File: src/rtl/definitions_pkg.sv
// definitions_pkg -- shared types and defaults for the control-read request issuer.
//   RequestItem_t : one entry of the control-read request FIFO (byte address + length in beats)
//   state_e       : issuer FSM states
//   DEF_MAX_BURST / DEF_MAX_OUTST : default burst size and in-flight limit
package definitions_pkg;

    localparam int REQ_ADDR_W    = 32;
    localparam int REQ_LEN_W     = 16;
    localparam int DEF_MAX_BURST = 16;
    localparam int DEF_MAX_OUTST = 8;

    typedef struct packed {
        logic [REQ_ADDR_W-1:0] addr;
        logic [REQ_LEN_W-1:0]  len;
    } RequestItem_t;

    typedef enum logic [1:0] {
        ST_IDLE  = 2'd0,
        ST_FETCH = 2'd1,
        ST_ISSUE = 2'd2,
        ST_DRAIN = 2'd3
    } state_e;

endpackage

File: src/rtl/ctrlread_burst_calc.sv
// ctrlread_burst_calc -- purely combinational burst sizing.
//   addr_i  : start byte address of the next burst
//   rem_i   : beats still to be issued for the current request
//   beats_o : beats in the next burst = min(rem_i, MAX_BURST)
// Build option: CTRLREAD_4K_SPLIT_EN additionally caps the burst so it never
// crosses a 4096-byte boundary. Addresses are expected to be beat-aligned.
module ctrlread_burst_calc
    import definitions_pkg::*;
#(
    parameter int ADDR_W     = 32,
    parameter int LEN_W      = 16,
    parameter int MAX_BURST  = DEF_MAX_BURST,
    parameter int BEAT_BYTES = 8
) (
    input  logic [ADDR_W-1:0]              addr_i,
    input  logic [LEN_W-1:0]               rem_i,
    output logic [$clog2(MAX_BURST):0]     beats_o
);

    localparam int BW = $clog2(MAX_BURST) + 1;
    // Wide enough for the remaining length and for a beat count up to 4096.
    localparam int CW = ((LEN_W > 13) ? LEN_W : 13) + 1;

    logic [CW-1:0] rem_w;
    logic [CW-1:0] cap;
    logic          unused_addr;

    assign unused_addr = ^addr_i;

`ifdef CTRLREAD_4K_SPLIT_EN
    localparam int BSH = $clog2(BEAT_BYTES);
    logic [CW-1:0] to4k;
`endif

    always_comb begin
        rem_w = CW'(rem_i);
        cap   = CW'(MAX_BURST);
`ifdef CTRLREAD_4K_SPLIT_EN
        // beats left before the next 4 KiB page; never 0 so the FSM always progresses
        to4k = (CW'(13'h1000) - CW'(addr_i[11:0])) >> BSH;
        if (to4k == '0) to4k = CW'(1);
        if (to4k < cap) cap = to4k;
`endif
        beats_o = BW'((rem_w < cap) ? rem_w : cap);
    end

endmodule

File: src/rtl/ctrlread_req_issuer.sv
// ctrlread_req_issuer -- pops control-read requests from a FIFO and issues
// them as read-address bursts, limiting the number of bursts in flight.
//   clk, rst       : clock (rising edge), asynchronous active-high reset
//   fifo_dout      : head of request FIFO (RequestItem_t), valid the cycle after a pop
//   fifo_empty     : request FIFO empty
//   fifo_rd_en     : one-cycle pop strobe
//   ar_valid/ar_ready/ar_addr/ar_len : read-address channel, ar_len = beats-1
//   rd_done        : one pulse per completed burst
//   busy           : FSM not idle or bursts still in flight
//   outst          : bursts in flight
//   err_underflow  : sticky, rd_done seen with nothing in flight
// Build option: CTRLREAD_4K_SPLIT_EN (see ctrlread_burst_calc).
module ctrlread_req_issuer
    import definitions_pkg::*;
#(
    parameter int ADDR_W     = 32,
    parameter int LEN_W      = 16,
    parameter int MAX_BURST  = DEF_MAX_BURST,
    parameter int MAX_OUTST  = DEF_MAX_OUTST,
    parameter int BEAT_BYTES = 8
) (
    input  logic                           clk,
    input  logic                           rst,
    input  logic [$bits(RequestItem_t)-1:0] fifo_dout,
    input  logic                           fifo_empty,
    output logic                           fifo_rd_en,
    output logic                           ar_valid,
    input  logic                           ar_ready,
    output logic [ADDR_W-1:0]              ar_addr,
    output logic [7:0]                     ar_len,
    input  logic                           rd_done,
    output logic                           busy,
    output logic [$clog2(MAX_OUTST+1)-1:0] outst,
    output logic                           err_underflow
);

    localparam int BW    = $clog2(MAX_BURST) + 1;
    localparam int OUT_W = $clog2(MAX_OUTST + 1);
    localparam int BSH   = $clog2(BEAT_BYTES);
    localparam logic [OUT_W-1:0] OUTST_MAX = OUT_W'(MAX_OUTST);

    RequestItem_t      req;
    logic [ADDR_W-1:0] req_addr;
    logic [LEN_W-1:0]  req_len;

    state_e            state_q, state_d;
    // addr_q/rem_q describe the part of the request not yet loaded onto ar
    logic [ADDR_W-1:0] addr_q, addr_d;
    logic [LEN_W-1:0]  rem_q, rem_d;
    logic              ar_valid_q, ar_valid_d;
    logic [ADDR_W-1:0] ar_addr_q, ar_addr_d;
    logic [7:0]        ar_len_q, ar_len_d;
    logic [OUT_W-1:0]  outst_q, outst_d;
    logic              err_q, err_d;

    logic [ADDR_W-1:0] calc_addr;
    logic [LEN_W-1:0]  calc_rem;
    logic [BW-1:0]     beats;
    logic              hs, dec, ud, can_issue, load;

    assign req      = RequestItem_t'(fifo_dout);
    assign req_addr = ADDR_W'(req.addr);
    assign req_len  = LEN_W'(req.len);

    // In FETCH the first burst is sized straight from the FIFO head so it can
    // go out the next cycle; afterwards the stored remainder is used.
    assign calc_addr = (state_q == ST_FETCH) ? req_addr : addr_q;
    assign calc_rem  = (state_q == ST_FETCH) ? req_len  : rem_q;

    ctrlread_burst_calc #(
        .ADDR_W     (ADDR_W),
        .LEN_W      (LEN_W),
        .MAX_BURST  (MAX_BURST),
        .BEAT_BYTES (BEAT_BYTES)
    ) u_calc (
        .addr_i  (calc_addr),
        .rem_i   (calc_rem),
        .beats_o (beats)
    );

    assign hs  = ar_valid_q & ar_ready;
    assign ud  = rd_done & (outst_q == '0);
    assign dec = rd_done & (outst_q != '0);

    always_comb begin
        outst_d = outst_q;
        case ({hs, dec})
            2'b10:   outst_d = outst_q + OUT_W'(1);
            2'b01:   outst_d = outst_q - OUT_W'(1);
            default: outst_d = outst_q;
        endcase
    end

    // Judged on next-cycle occupancy: a completion this cycle frees a slot
    // for a burst presented next cycle.
    assign can_issue = (outst_d < OUTST_MAX);

    always_comb begin
        state_d    = state_q;
        addr_d     = addr_q;
        rem_d      = rem_q;
        ar_valid_d = ar_valid_q & ~hs;
        ar_addr_d  = ar_addr_q;
        ar_len_d   = ar_len_q;
        err_d      = err_q | ud;
        load       = 1'b0;

        case (state_q)
            ST_IDLE: begin
                if (!fifo_empty) state_d = ST_FETCH;
            end
            ST_FETCH: begin
                if (req_len != '0) begin
                    state_d = ST_ISSUE;
                    addr_d  = req_addr;
                    rem_d   = req_len;
                    load    = can_issue;
                end else begin
                    state_d = ST_IDLE;
                end
            end
            ST_ISSUE: begin
                if ((!ar_valid_q || hs) && (rem_q != '0) && can_issue) load = 1'b1;
                if (hs && (rem_q == '0)) state_d = fifo_empty ? ST_DRAIN : ST_IDLE;
            end
            ST_DRAIN: begin
                if (outst_q == '0) state_d = ST_IDLE;
            end
            default: state_d = ST_IDLE;
        endcase

        if (load) begin
            ar_valid_d = 1'b1;
            ar_addr_d  = calc_addr;
            ar_len_d   = 8'(beats - BW'(1));
            addr_d     = calc_addr + (ADDR_W'(beats) << BSH);
            rem_d      = calc_rem - LEN_W'(beats);
        end
    end

    always_ff @(posedge clk or posedge rst) begin
        if (rst) begin
            state_q    <= ST_IDLE;
            addr_q     <= '0;
            rem_q      <= '0;
            ar_valid_q <= 1'b0;
            ar_addr_q  <= '0;
            ar_len_q   <= '0;
            outst_q    <= '0;
            err_q      <= 1'b0;
        end else begin
            state_q    <= state_d;
            addr_q     <= addr_d;
            rem_q      <= rem_d;
            ar_valid_q <= ar_valid_d;
            ar_addr_q  <= ar_addr_d;
            ar_len_q   <= ar_len_d;
            outst_q    <= outst_d;
            err_q      <= err_d;
        end
    end

    // Combinational pop so the head is on fifo_dout during FETCH; gated by
    // rst so the strobe is low for the whole reset.
    assign fifo_rd_en    = (state_q == ST_IDLE) & ~fifo_empty & ~rst;
    assign ar_valid      = ar_valid_q;
    assign ar_addr       = ar_addr_q;
    assign ar_len        = ar_len_q;
    assign outst         = outst_q;
    assign busy          = (state_q != ST_IDLE) | (outst_q != '0);
    assign err_underflow = err_q;

endmodule
File: config.mk
export PLATFORM = asap7
export DESIGN_NAME = ctrlread_req_issuer
export DESIGN_NICKNAME = d
export VERILOG_FILES = /design/src/rtl/definitions_pkg.sv /design/src/rtl/ctrlread_burst_calc.sv /design/src/rtl/ctrlread_req_issuer.sv
export SDC_FILE = /design/constraint.sdc
export NUM_CORES = 1
export LEC_CHECK = 0
export BUFFER_PORTS_ARGS = -buffer_cell BUFx2_ASAP7_75t_R
export CAP_MARGIN = 0
export CORE_ASPECT_RATIO = 1.2
export CORE_MARGIN = 2
export CORE_UTILIZATION = 37
export CORNER = TC
export DETAILED_ROUTE_END_ITERATION = 7
export PLACE_DENSITY_LB_ADDON = 0.15
export SLEW_MARGIN = 20
export SYNTH_ARGS = -nofsm -noshare
export SYNTH_HDL_FRONTEND = slang
export SYNTH_SLANG_ARGS = --single-unit
File: constraint.sdc
# times in ps, capacitances in fF
create_clock -name clk -period 1130 [get_ports clk]
set_clock_uncertainty 5 [all_clocks]
set_input_delay 56.5 -clock clk [delete_from_list [all_inputs] [get_ports clk]]
set_output_delay 56.5 -clock clk [all_outputs]
set_load 1 [all_outputs]
==> results of run 1 <==
[routing by layer]
metal / routed length [um] / up-vias
M1: - / 2913
M2: 1060 / 4521
M3: 1260 / 426
M4: 231 / 69
M5: 79 / 0
M6: 0 / 0
M7: 0 / -
[how the worst max path moves through the flow]
stage                                        end  slack [ps]  cells after the start
after floorplan            addr_q[8]$_DFFE_PP0P_         658                     14
after global placement    addr_q[17]$_DFFE_PP0P_         332                     10
after detailed placement  addr_q[17]$_DFFE_PP0P_         323                     10
after CTS                 addr_q[12]$_DFFE_PP0P_         319                     10
after global routing      addr_q[12]$_DFFE_PP0P_         289                     10
final                     addr_q[17]$_DFFE_PP0P_         324                     10
[power groups by stage]
stage | logic [uW] | registers (uW) | clock network [uW]
after floorplan | 341 | 177 | 0
after global placement | 391 | 184 | 0
after detailed placement | 393 | 184 | 0
after CTS | 394 | 182 | 62.9
after global routing | 414 | 184 | 64.9
final | 391 | 181 | 61.3
[logic make-up after synthesis]
group,Yosys count,share of synthesized area [%]
adders and majority gates,4,0.606
and+or+nand+nor,256,23.8
DFF,93,35.7
AOI/OAI and AO/OA,235,26.7
other,1,0.0443
buffers and inverters,161,9.13
xor gates and xnor gates,25,4.08
[worst max-delay path, cell delays in order, from the launching register on]
cell and delay, ps:
DFFASRHQNx1 140, INVx2 119, AND2x2 38, BUFx3 65, OA21x2 99, OA21x2 49
BUFx3 87, NAND2x1 80, OA21x2 42, NOR2x1 10, AO221x1 20
[per-stage QoR]
stage                     util, %  instances
after floorplan                 -        867
after global placement       42.3       1053
after detailed placement     42.3       1053
after CTS                    43.1       1071
after global routing         43.1       1072
final                        43.1       1072
[area by class of cell]
cell class | count | share of cell area, %
multi-input combinational | 520 | 48.4
sequential | 93 | 31.4
timing repair buffer | 111 | 7.29
inverter | 110 | 4.34
tie | 93 | 3.62
tap | 130 | 3.37
clock buffer | 13 | 1.40
clock inverter | 2 | 0.156
[registers in the layout, indices dropped and copies added, names as in the netlist]
signal,count
addr_q,32
outst,4
rem_q,16
state_q,2
err_underflow,1
ar_valid,1
ar_addr,32
ar_len,5
[Yosys cell counts (4+ instances only)]
cell           n
NAND2x1       54
AND2x2        30
AOI21x1       28
BUFx2         36
XOR2x2         6
INVx1        108
OR3x1         26
OA211x2       18
AOI211x1       8
AOI22x1        4
BUFx3         13
AO21x1        88
OA21x2        36
AO222x2       10
DFFASRHQNx1   93
AO32x1         7
AND5x1         6
AO221x1       14
OR4x1         12
OAI21x1       14
AND3x1        48
NOR2x1        44
XNOR2x2       18
OR2x2         11
AND4x1        19
[what timing repair did]
item                      4_1_cts  5_1_grt
hold endpoints to repair        7        1
hold buffers                    3        1
setup buffers                   0        0
==> reports/qor.yml, run 1 <==
outcome: "complete, no violations"
crit_fanout: 70
grt_use_m3_pct: 14.8
fp.coreArea_sq_um: 261
wirelength_mm: 2.64
grt-ovfl-total: 0
p_int_uw: 351
hold_path_startpoint: "fifo_dout[17]"
grtUsagem2_pct: 17.2
synth_area_leaders: "DFFASRHQNx1 (36%), AO21x1 (7.8%), INVx1 (4.8%)"
pwr-share-clk_pct: 9.7
synthCells: 775
cts_tree: "built"
r2r_end: "addr_q[17]$_DFFE_PP0P_"
via_per_inst: 7.40
whs_ps: 4.76
report.final.hold_viol_count: 0
leakage_uw: 0.0835
grt_pass1_wl_mm: 3.97
nets: 992
min_period_ps: 806
hpwl_mm: 1.84
fillCellCount: 1455
grt.busiest_layer: "M2"
clk_latency_ps: 69
r2r_setup_slack_ps: 324
pwr-share-comb_pct: 61.7
tightest_slew_ps: 234
path_clk_slew_ps: 29
gp_congestion: 0.569
ys_seq_area_share_pct: 35.7
cts_made_buffers: 9
syn_area_sq_um: 98.7
ys_warn_count: 1
fp.dieW_um: 18.9
drive_above_1_share_pct: 28.2
ys_ff_latch: 93
hold_depth: 2
total_power_uw: 634
powerDensity_nw_per_um2: 5650
final_cell_mix: "INVx1 (107), BUFx2 (105), DFFASRHQNx1 (93), TIEHIx1 (93), AO21x1 (88)"
multi_input_area_sq_um: 54.4
cts_sinks: 93
drtIter0Drc: 250
crit_start: "state_q[0]$_DFFE_PP0P_"
io_pins: 101
ir_drop_mv: 3.89
placementRows: 65
cts_root_buf: "BUFx4"
grt_pass1_vias: 7017
p_sw_uw: 283
synth_cell_type_count: 42
grt_max_degree: 71
yosys_most_used_dff: "DFFASRHQNx1"
avgSynthCellArea_sq_um: 0.127
synth_top_cell_area_share_pct: 35.7
setup_violations: 0
end_kind: "flop"
cp.arrival_ps: 851
antennaDiodeCount: 0
area_growth_pct: 13.8
ctsResizeCount: 0
ys_async_sr_fraction_pct: 100
preCtsSetupSlack_ps: 323
die_h_um: 21.9
timing.rr.start: "state_q[0]$_DFFE_PP0P_"
critPathRequiredTime_ps: 1175
wl_per_cell_um: 2.46
synth.largest_area_cell: "DFFASRHQNx1"
final_common_cell: "INVx1"
drc: 0
cap_viol_max_count: 0
grt_util_all_layers_pct: 7.46
fmax_mhz: 1240
num_vias: 7929
startpoint_type: "flop"
dr.pass1.iters: 4
initial_core_util_pct: 37.9
dpl_cell_area_sq_um: 110
hold_class: "in2reg"
crit_type: "reg2reg"
ant_nets: 0
worst_slack_ps: 324
slew_violations: 0
hold_end: "addr_q[1]$_DFFE_PP0P_"
ff_latch_area_sq_um: 35.3
seqPwrFrac_pct: 28.6
port_buffers: 100
grt_util_m4_pct: 2.35
die_area_sq_um: 414
design_area_sq_um: 112
rsz0062_at_grt: "no"
htree_levels: 3
power_switching_share_pct: 44.6
reg2regPathDepth: 10
clock_path_buffers: 2
setup_tns_ps: 0
period_share_pct: 71.3
relSlewSlack_pct: 26.8
Power figures use the tool's default switching activity.
==> inputs of run 2 (changes only) <==
- clock period: 1130 -> 840 ps (I/O delays scaled with it)
==> run 2 against run 1 <==
  * Non-clock buffer count grew 28
  * Total power grew 34%
  * Hold slack gained 0.50 ps
  * Setup slack lost 140 ps
  * Sequential power grew 33%
  * Core utilization up 0.83 points
  * Critical path depth down 2
  * Via count is 0.29% higher
  * Die area is the same
  * Critical path type unchanged
  * Critical endpoint is now addr_q[20]$_DFFE_PP0P_
  * Largest power group unchanged
  * Highest routed layer unchanged
==> reports/qor.yml, run 2 (synthesis gave the netlist of run 1 again) <==
fillCellCount: 1451
wl_per_cell_um: 2.39
crit_fanout: 36
htree_levels: 3
path_clk_slew_ps: 30
placementRows: 65
initial_core_util_pct: 37.9
cap_viol_max_count: 0
dpl_cell_area_sq_um: 110
cts_sinks: 93
worst_slack_ps: 185
final_cell_mix: "BUFx2 (131), INVx1 (107), DFFASRHQNx1 (93), TIEHIx1 (93), AO21x1 (88)"
slew_violations: 0
rsz0062_at_grt: "no"
fp.dieW_um: 18.9
post-route-util_pct: 43.9
wirelength_mm: 2.63
cp.arrival_ps: 716
die_area_sq_um: 414
fmax_mhz: 1530
ir_drop_mv: 3.61
min_period_ps: 655
hpwl_mm: 1.85
dp.cells: 1054
report.final.hold_viol_count: 0
design_area_sq_um: 114
die_h_um: 21.9
grt_pass1_vias: 7127
drc: 0
clock_path_buffers: 2
final_common_cell: "BUFx2"
powerDensity_nw_per_um2: 7410
clk_latency_ps: 70
ctsResizeCount: 0
period_share_pct: 77.9
nets: 1020
grt-ovfl-total: 0
hold_class: "in2reg"
grt_util_all_layers_pct: 7.55
critPathRequiredTime_ps: 901
crit_type: "reg2reg"
setup_tns_ps: 0
via_per_inst: 7.22
outcome: "complete, no violations"
io_pins: 101
startpoint_type: "flop"
cts_tree: "built"
final_cells: 1101
gp_congestion: 0.572
leakage_uw: 0.0853
cts_root_buf: "BUFx4"
fp.coreArea_sq_um: 261
grt_pass1_wl_mm: 4.04
num_vias: 7952
preCtsSetupSlack_ps: 186
drive_above_1_share_pct: 30.4
setup_violations: 0
port_buffers: 100
r2r_setup_slack_ps: 185
cts_made_buffers: 9
end_kind: "flop"
drtIter0Drc: 292
dr.pass1.iters: 4
tightest_slew_ps: 227
grt_max_degree: 62
antennaDiodeCount: 0
area_growth_pct: 16.0
relSlewSlack_pct: 29.0
ant_nets: 0
-- run 2: through the flow --
| step | hold slack, ps | total power, uW |
|---|---|---|
| 6_report | 5.26 | 849 |
| 5_1_grt | 0.0117 | 888 |
| 3_3_place_gp | 53.1 | 774 |
| 4_1_cts | 0.513 | 855 |
| 3_5_place_dp | 53.4 | 774 |
| 2_1_floorplan | 44.8 | 697 |
-- run 2: cell type report --
cell class | instances | area (sq um) | share of cell area, %
tap | 130 | 3.79 | 3.31
inverter | 110 | 4.87 | 4.25
multi-input combinational | 520 | 54.4 | 47.5
timing repair buffer | 139 | 10.2 | 8.95
sequential | 93 | 35.3 | 30.8
clock inverter | 6 | 0.744 | 0.649
tie | 93 | 4.07 | 3.55
clock buffer | 10 | 1.12 | 0.981
-- run 2: timing repair --
| action | in CTS | in global routing |
|---|---|---|
| hold endpoints to repair | 59 | 3 |
| setup buffers | 0 | 0 |
| setup endpoints to repair | 0 | 0 |
| hold buffers | 29 | 2 |
-- run 2: critical path, cell delays in order (launching register included) --
cell and delay [ps]:
DFFASRHQNx1 60, BUFx3 43, INVx2 75, AND2x2 37
OA21x2 84, OA21x2 104, NOR2x1 134, AO32x1 66
OR3x1 30
-- run 2: power by group --
part | switching [uW] | internal [uW] | leakage [uW]
sequential | 39.6 | 200 | 0.0165
combinational | 293 | 237 | 0.0668
clock | 50.8 | 28.2 | 0.00201
-- run 2: routing by layer --
metal	wire length, um	global-route usage (%)	part of all wire, %
M7	0	0	0
M6	0	0	0
M5	67	1.73	2.6
M4	205	2.08	7.8
M3	1280	15.1	49
M2	1080	17.7	41
-- run 2: final timing paths --
kind | to | start | cells past startpoint
max | addr_q[20]$_DFFE_PP0P_ | state_q[0]$_DFFE_PP0P_ | 8
min | addr_q[1]$_DFFE_PP0P_ | fifo_dout[17] | 3
max reg2reg | addr_q[20]$_DFFE_PP0P_ | state_q[0]$_DFFE_PP0P_ | 8
min reg2reg | ar_addr[17]$_DFFE_PP0P_ | ar_addr[17]$_DFFE_PP0P_ | 1
max in group asynchronous | addr_q[0]$_DFFE_PP0P_ | rst | 5
min in group asynchronous | ar_len[6]$_DFFE_PP0P_ | rst | 4
==> inputs of run 3 (changes only) <==
- clock period: 840 -> 575 ps (I/O delays scaled with it)
==> run 3 against run 2 <==
  * Clock power increased by 53%
  * Die area unchanged
  * Routed wire length increased by 2.2%
  * Highest routed layer unchanged
  * Core utilization increased by 1.5 points
  * Register-to-register slack got worse by 130 ps
  * Sequential share of layout area decreased by 0.99 points
  * Critical path type unchanged
  * Critical path depth increased by 5
  * Setup slack got worse by 130 ps
  * Largest power group unchanged
  * Non-clock buffer count increased by 42
  * Combinational power increased by 51%
  * Total power increased by 50%
  * First-iteration DRC count decreased by 23%
==> reports/qor.yml, run 3 (synthesis gave the netlist of run 1 again) <==
via_per_inst: 7.18
grt_pass1_wl_mm: 4.07
p_int_uw: 708
whs_ps: 1.47
rsz0062_at_grt: "no"
report.final.hold_viol_count: 0
num_vias: 8202
leakage_uw: 0.0903
crit_fanout: 15
tightest_slew_ps: 166
post-cts-setup-buffers: 0
hold_class: "in2async"
fp.coreArea_sq_um: 261
p_sw_uw: 563
critPathRequiredTime_ps: 620
outcome: "complete, no violations"
slew_violations: 0
grt-ovfl-total: 0
clk_latency_ps: 69
min_period_ps: 517
cp.arrival_ps: 562
seqPwrFrac_pct: 27.5
pwr-share-clk_pct: 9.5
cts_root_buf: "BUFx4"
grt_util_all_layers_pct: 7.61
port_buffers: 100
area_growth_pct: 19.8
cts_sinks: 93
final_cell_mix: "BUFx2 (165), INVx1 (107), DFFASRHQNx1 (93), TIEHIx1 (93), AO21x1 (88)"
final_common_cell: "BUFx2"
placementRows: 65
cts_made_buffers: 9
antennaDiodeCount: 0
wirelength_mm: 2.68
total_power_uw: 1270
crit_type: "reg2reg"
setup_violations: 0
period_share_pct: 89.9
powerDensity_nw_per_um2: 10700
gp_congestion: 0.566
relSlewSlack_pct: 48.0
grt_max_degree: 68
startpoint_type: "flop"
cap_viol_max_count: 0
end_kind: "flop"
initial_core_util_pct: 37.9
holdBufCountCts: 59
fp.dieW_um: 18.9
pwr-share-comb_pct: 63.0
hpwl_mm: 1.89
clock_path_buffers: 2
path_clk_slew_ps: 28
htree_levels: 3
dr.pass1.iters: 4
ir_drop_mv: 3.68
die_h_um: 21.9
cts_tree: "built"
fmax_mhz: 1930
wl_per_cell_um: 2.35
nets: 1062
grt_pass1_vias: 7296
drc: 0
io_pins: 101
setup_tns_ps: 0
ant_nets: 0
die_area_sq_um: 414
power_switching_share_pct: 44.3
r2r_setup_slack_ps: 58
ctsResizeCount: 0
drtIter0Drc: 225
drive_above_1_share_pct: 33.3
run 3: cell types whose count changed in the layout (fill, tap and decap cells not counted), moves of 2 or more:
| cell | delta |
|---|---|
| BUFx2 | +34 |
| BUFx3 | +5 |
| BUFx6f | +3 |
| BUFx16f | +2 |
run 3: power by group through the flow:
stage / Sequential (uW) / Combinational (uW) / Clock [uW]
5_1_grt: 355 / 842 / 128
4_1_cts: 350 / 802 / 123
6_report: 350 / 801 / 121
2_1_floorplan: 348 / 670 / 0
3_3_place_gp: 356 / 792 / 0
3_5_place_dp: 356 / 793 / 0
run 3: worst paths after layout:
path / from / end / cells past startpoint
max: outst[1]$_DFFE_PP0P_ / rem_q[8]$_DFFE_PP0P_ / 13
min: rst / ar_len[6]$_DFFE_PP0P_ / 4
max reg2reg: outst[1]$_DFFE_PP0P_ / rem_q[8]$_DFFE_PP0P_ / 13
min reg2reg: ar_addr[26]$_DFFE_PP0P_ / ar_addr[26]$_DFFE_PP0P_ / 1
max in group asynchronous: rst / rem_q[6]$_DFFE_PP0P_ / 7
min in group clk: fifo_dout[46] / ar_addr[30]$_DFFE_PP0P_ / 4
run 3: final cells by class:
type,count,area (sq um)
inverter,110,4.87
tie,93,4.07
sequential,93,35.3
tap,130,3.79
clock inverter,2,0.160
clock buffer,14,1.65
timing repair buffer,181,14.1
fill,1457,142
multi-input combinational,520,54.4
run 3: critical path, cell delays in order, from the launching register on:
cell	delay, ps
DFFASRHQNx1	82
AND4x1	45
NOR2x1	26
NAND2x1	16
FAx1	36
AND5x1	53
AOI211x1	16
AOI211x1	34
OA21x2	56
BUFx3	40
NAND2x1	13
XNOR2x2	30
AO32x1	24
AO21x1	17
run 3: per-layer routing:
layer	GRT usage [%]	vias to the layer above	routed length, um	part of all wire (%)
M2	18.0	4643	1100	41
M7	0	-	0	0
M6	0	0	0	0
M1	-	3056	-	-
M3	15.2	437	1300	48
M5	1.76	0	74	2.8
M4	1.94	66	208	7.7
run 3: metrics by stage:
step | util, % | area, sq um | std cells | setup slack (ps)
finish | 45.4 | 118 | 1143 | 58.1
floorplan | - | 103 | 867 | 103
global placement | 42.7 | 111 | 1062 | 63.1
CTS | 45.0 | 117 | 1137 | 56.9
detailed placement | 42.7 | 111 | 1062 | 61.4
global route | 45.4 | 118 | 1143 | 36.2
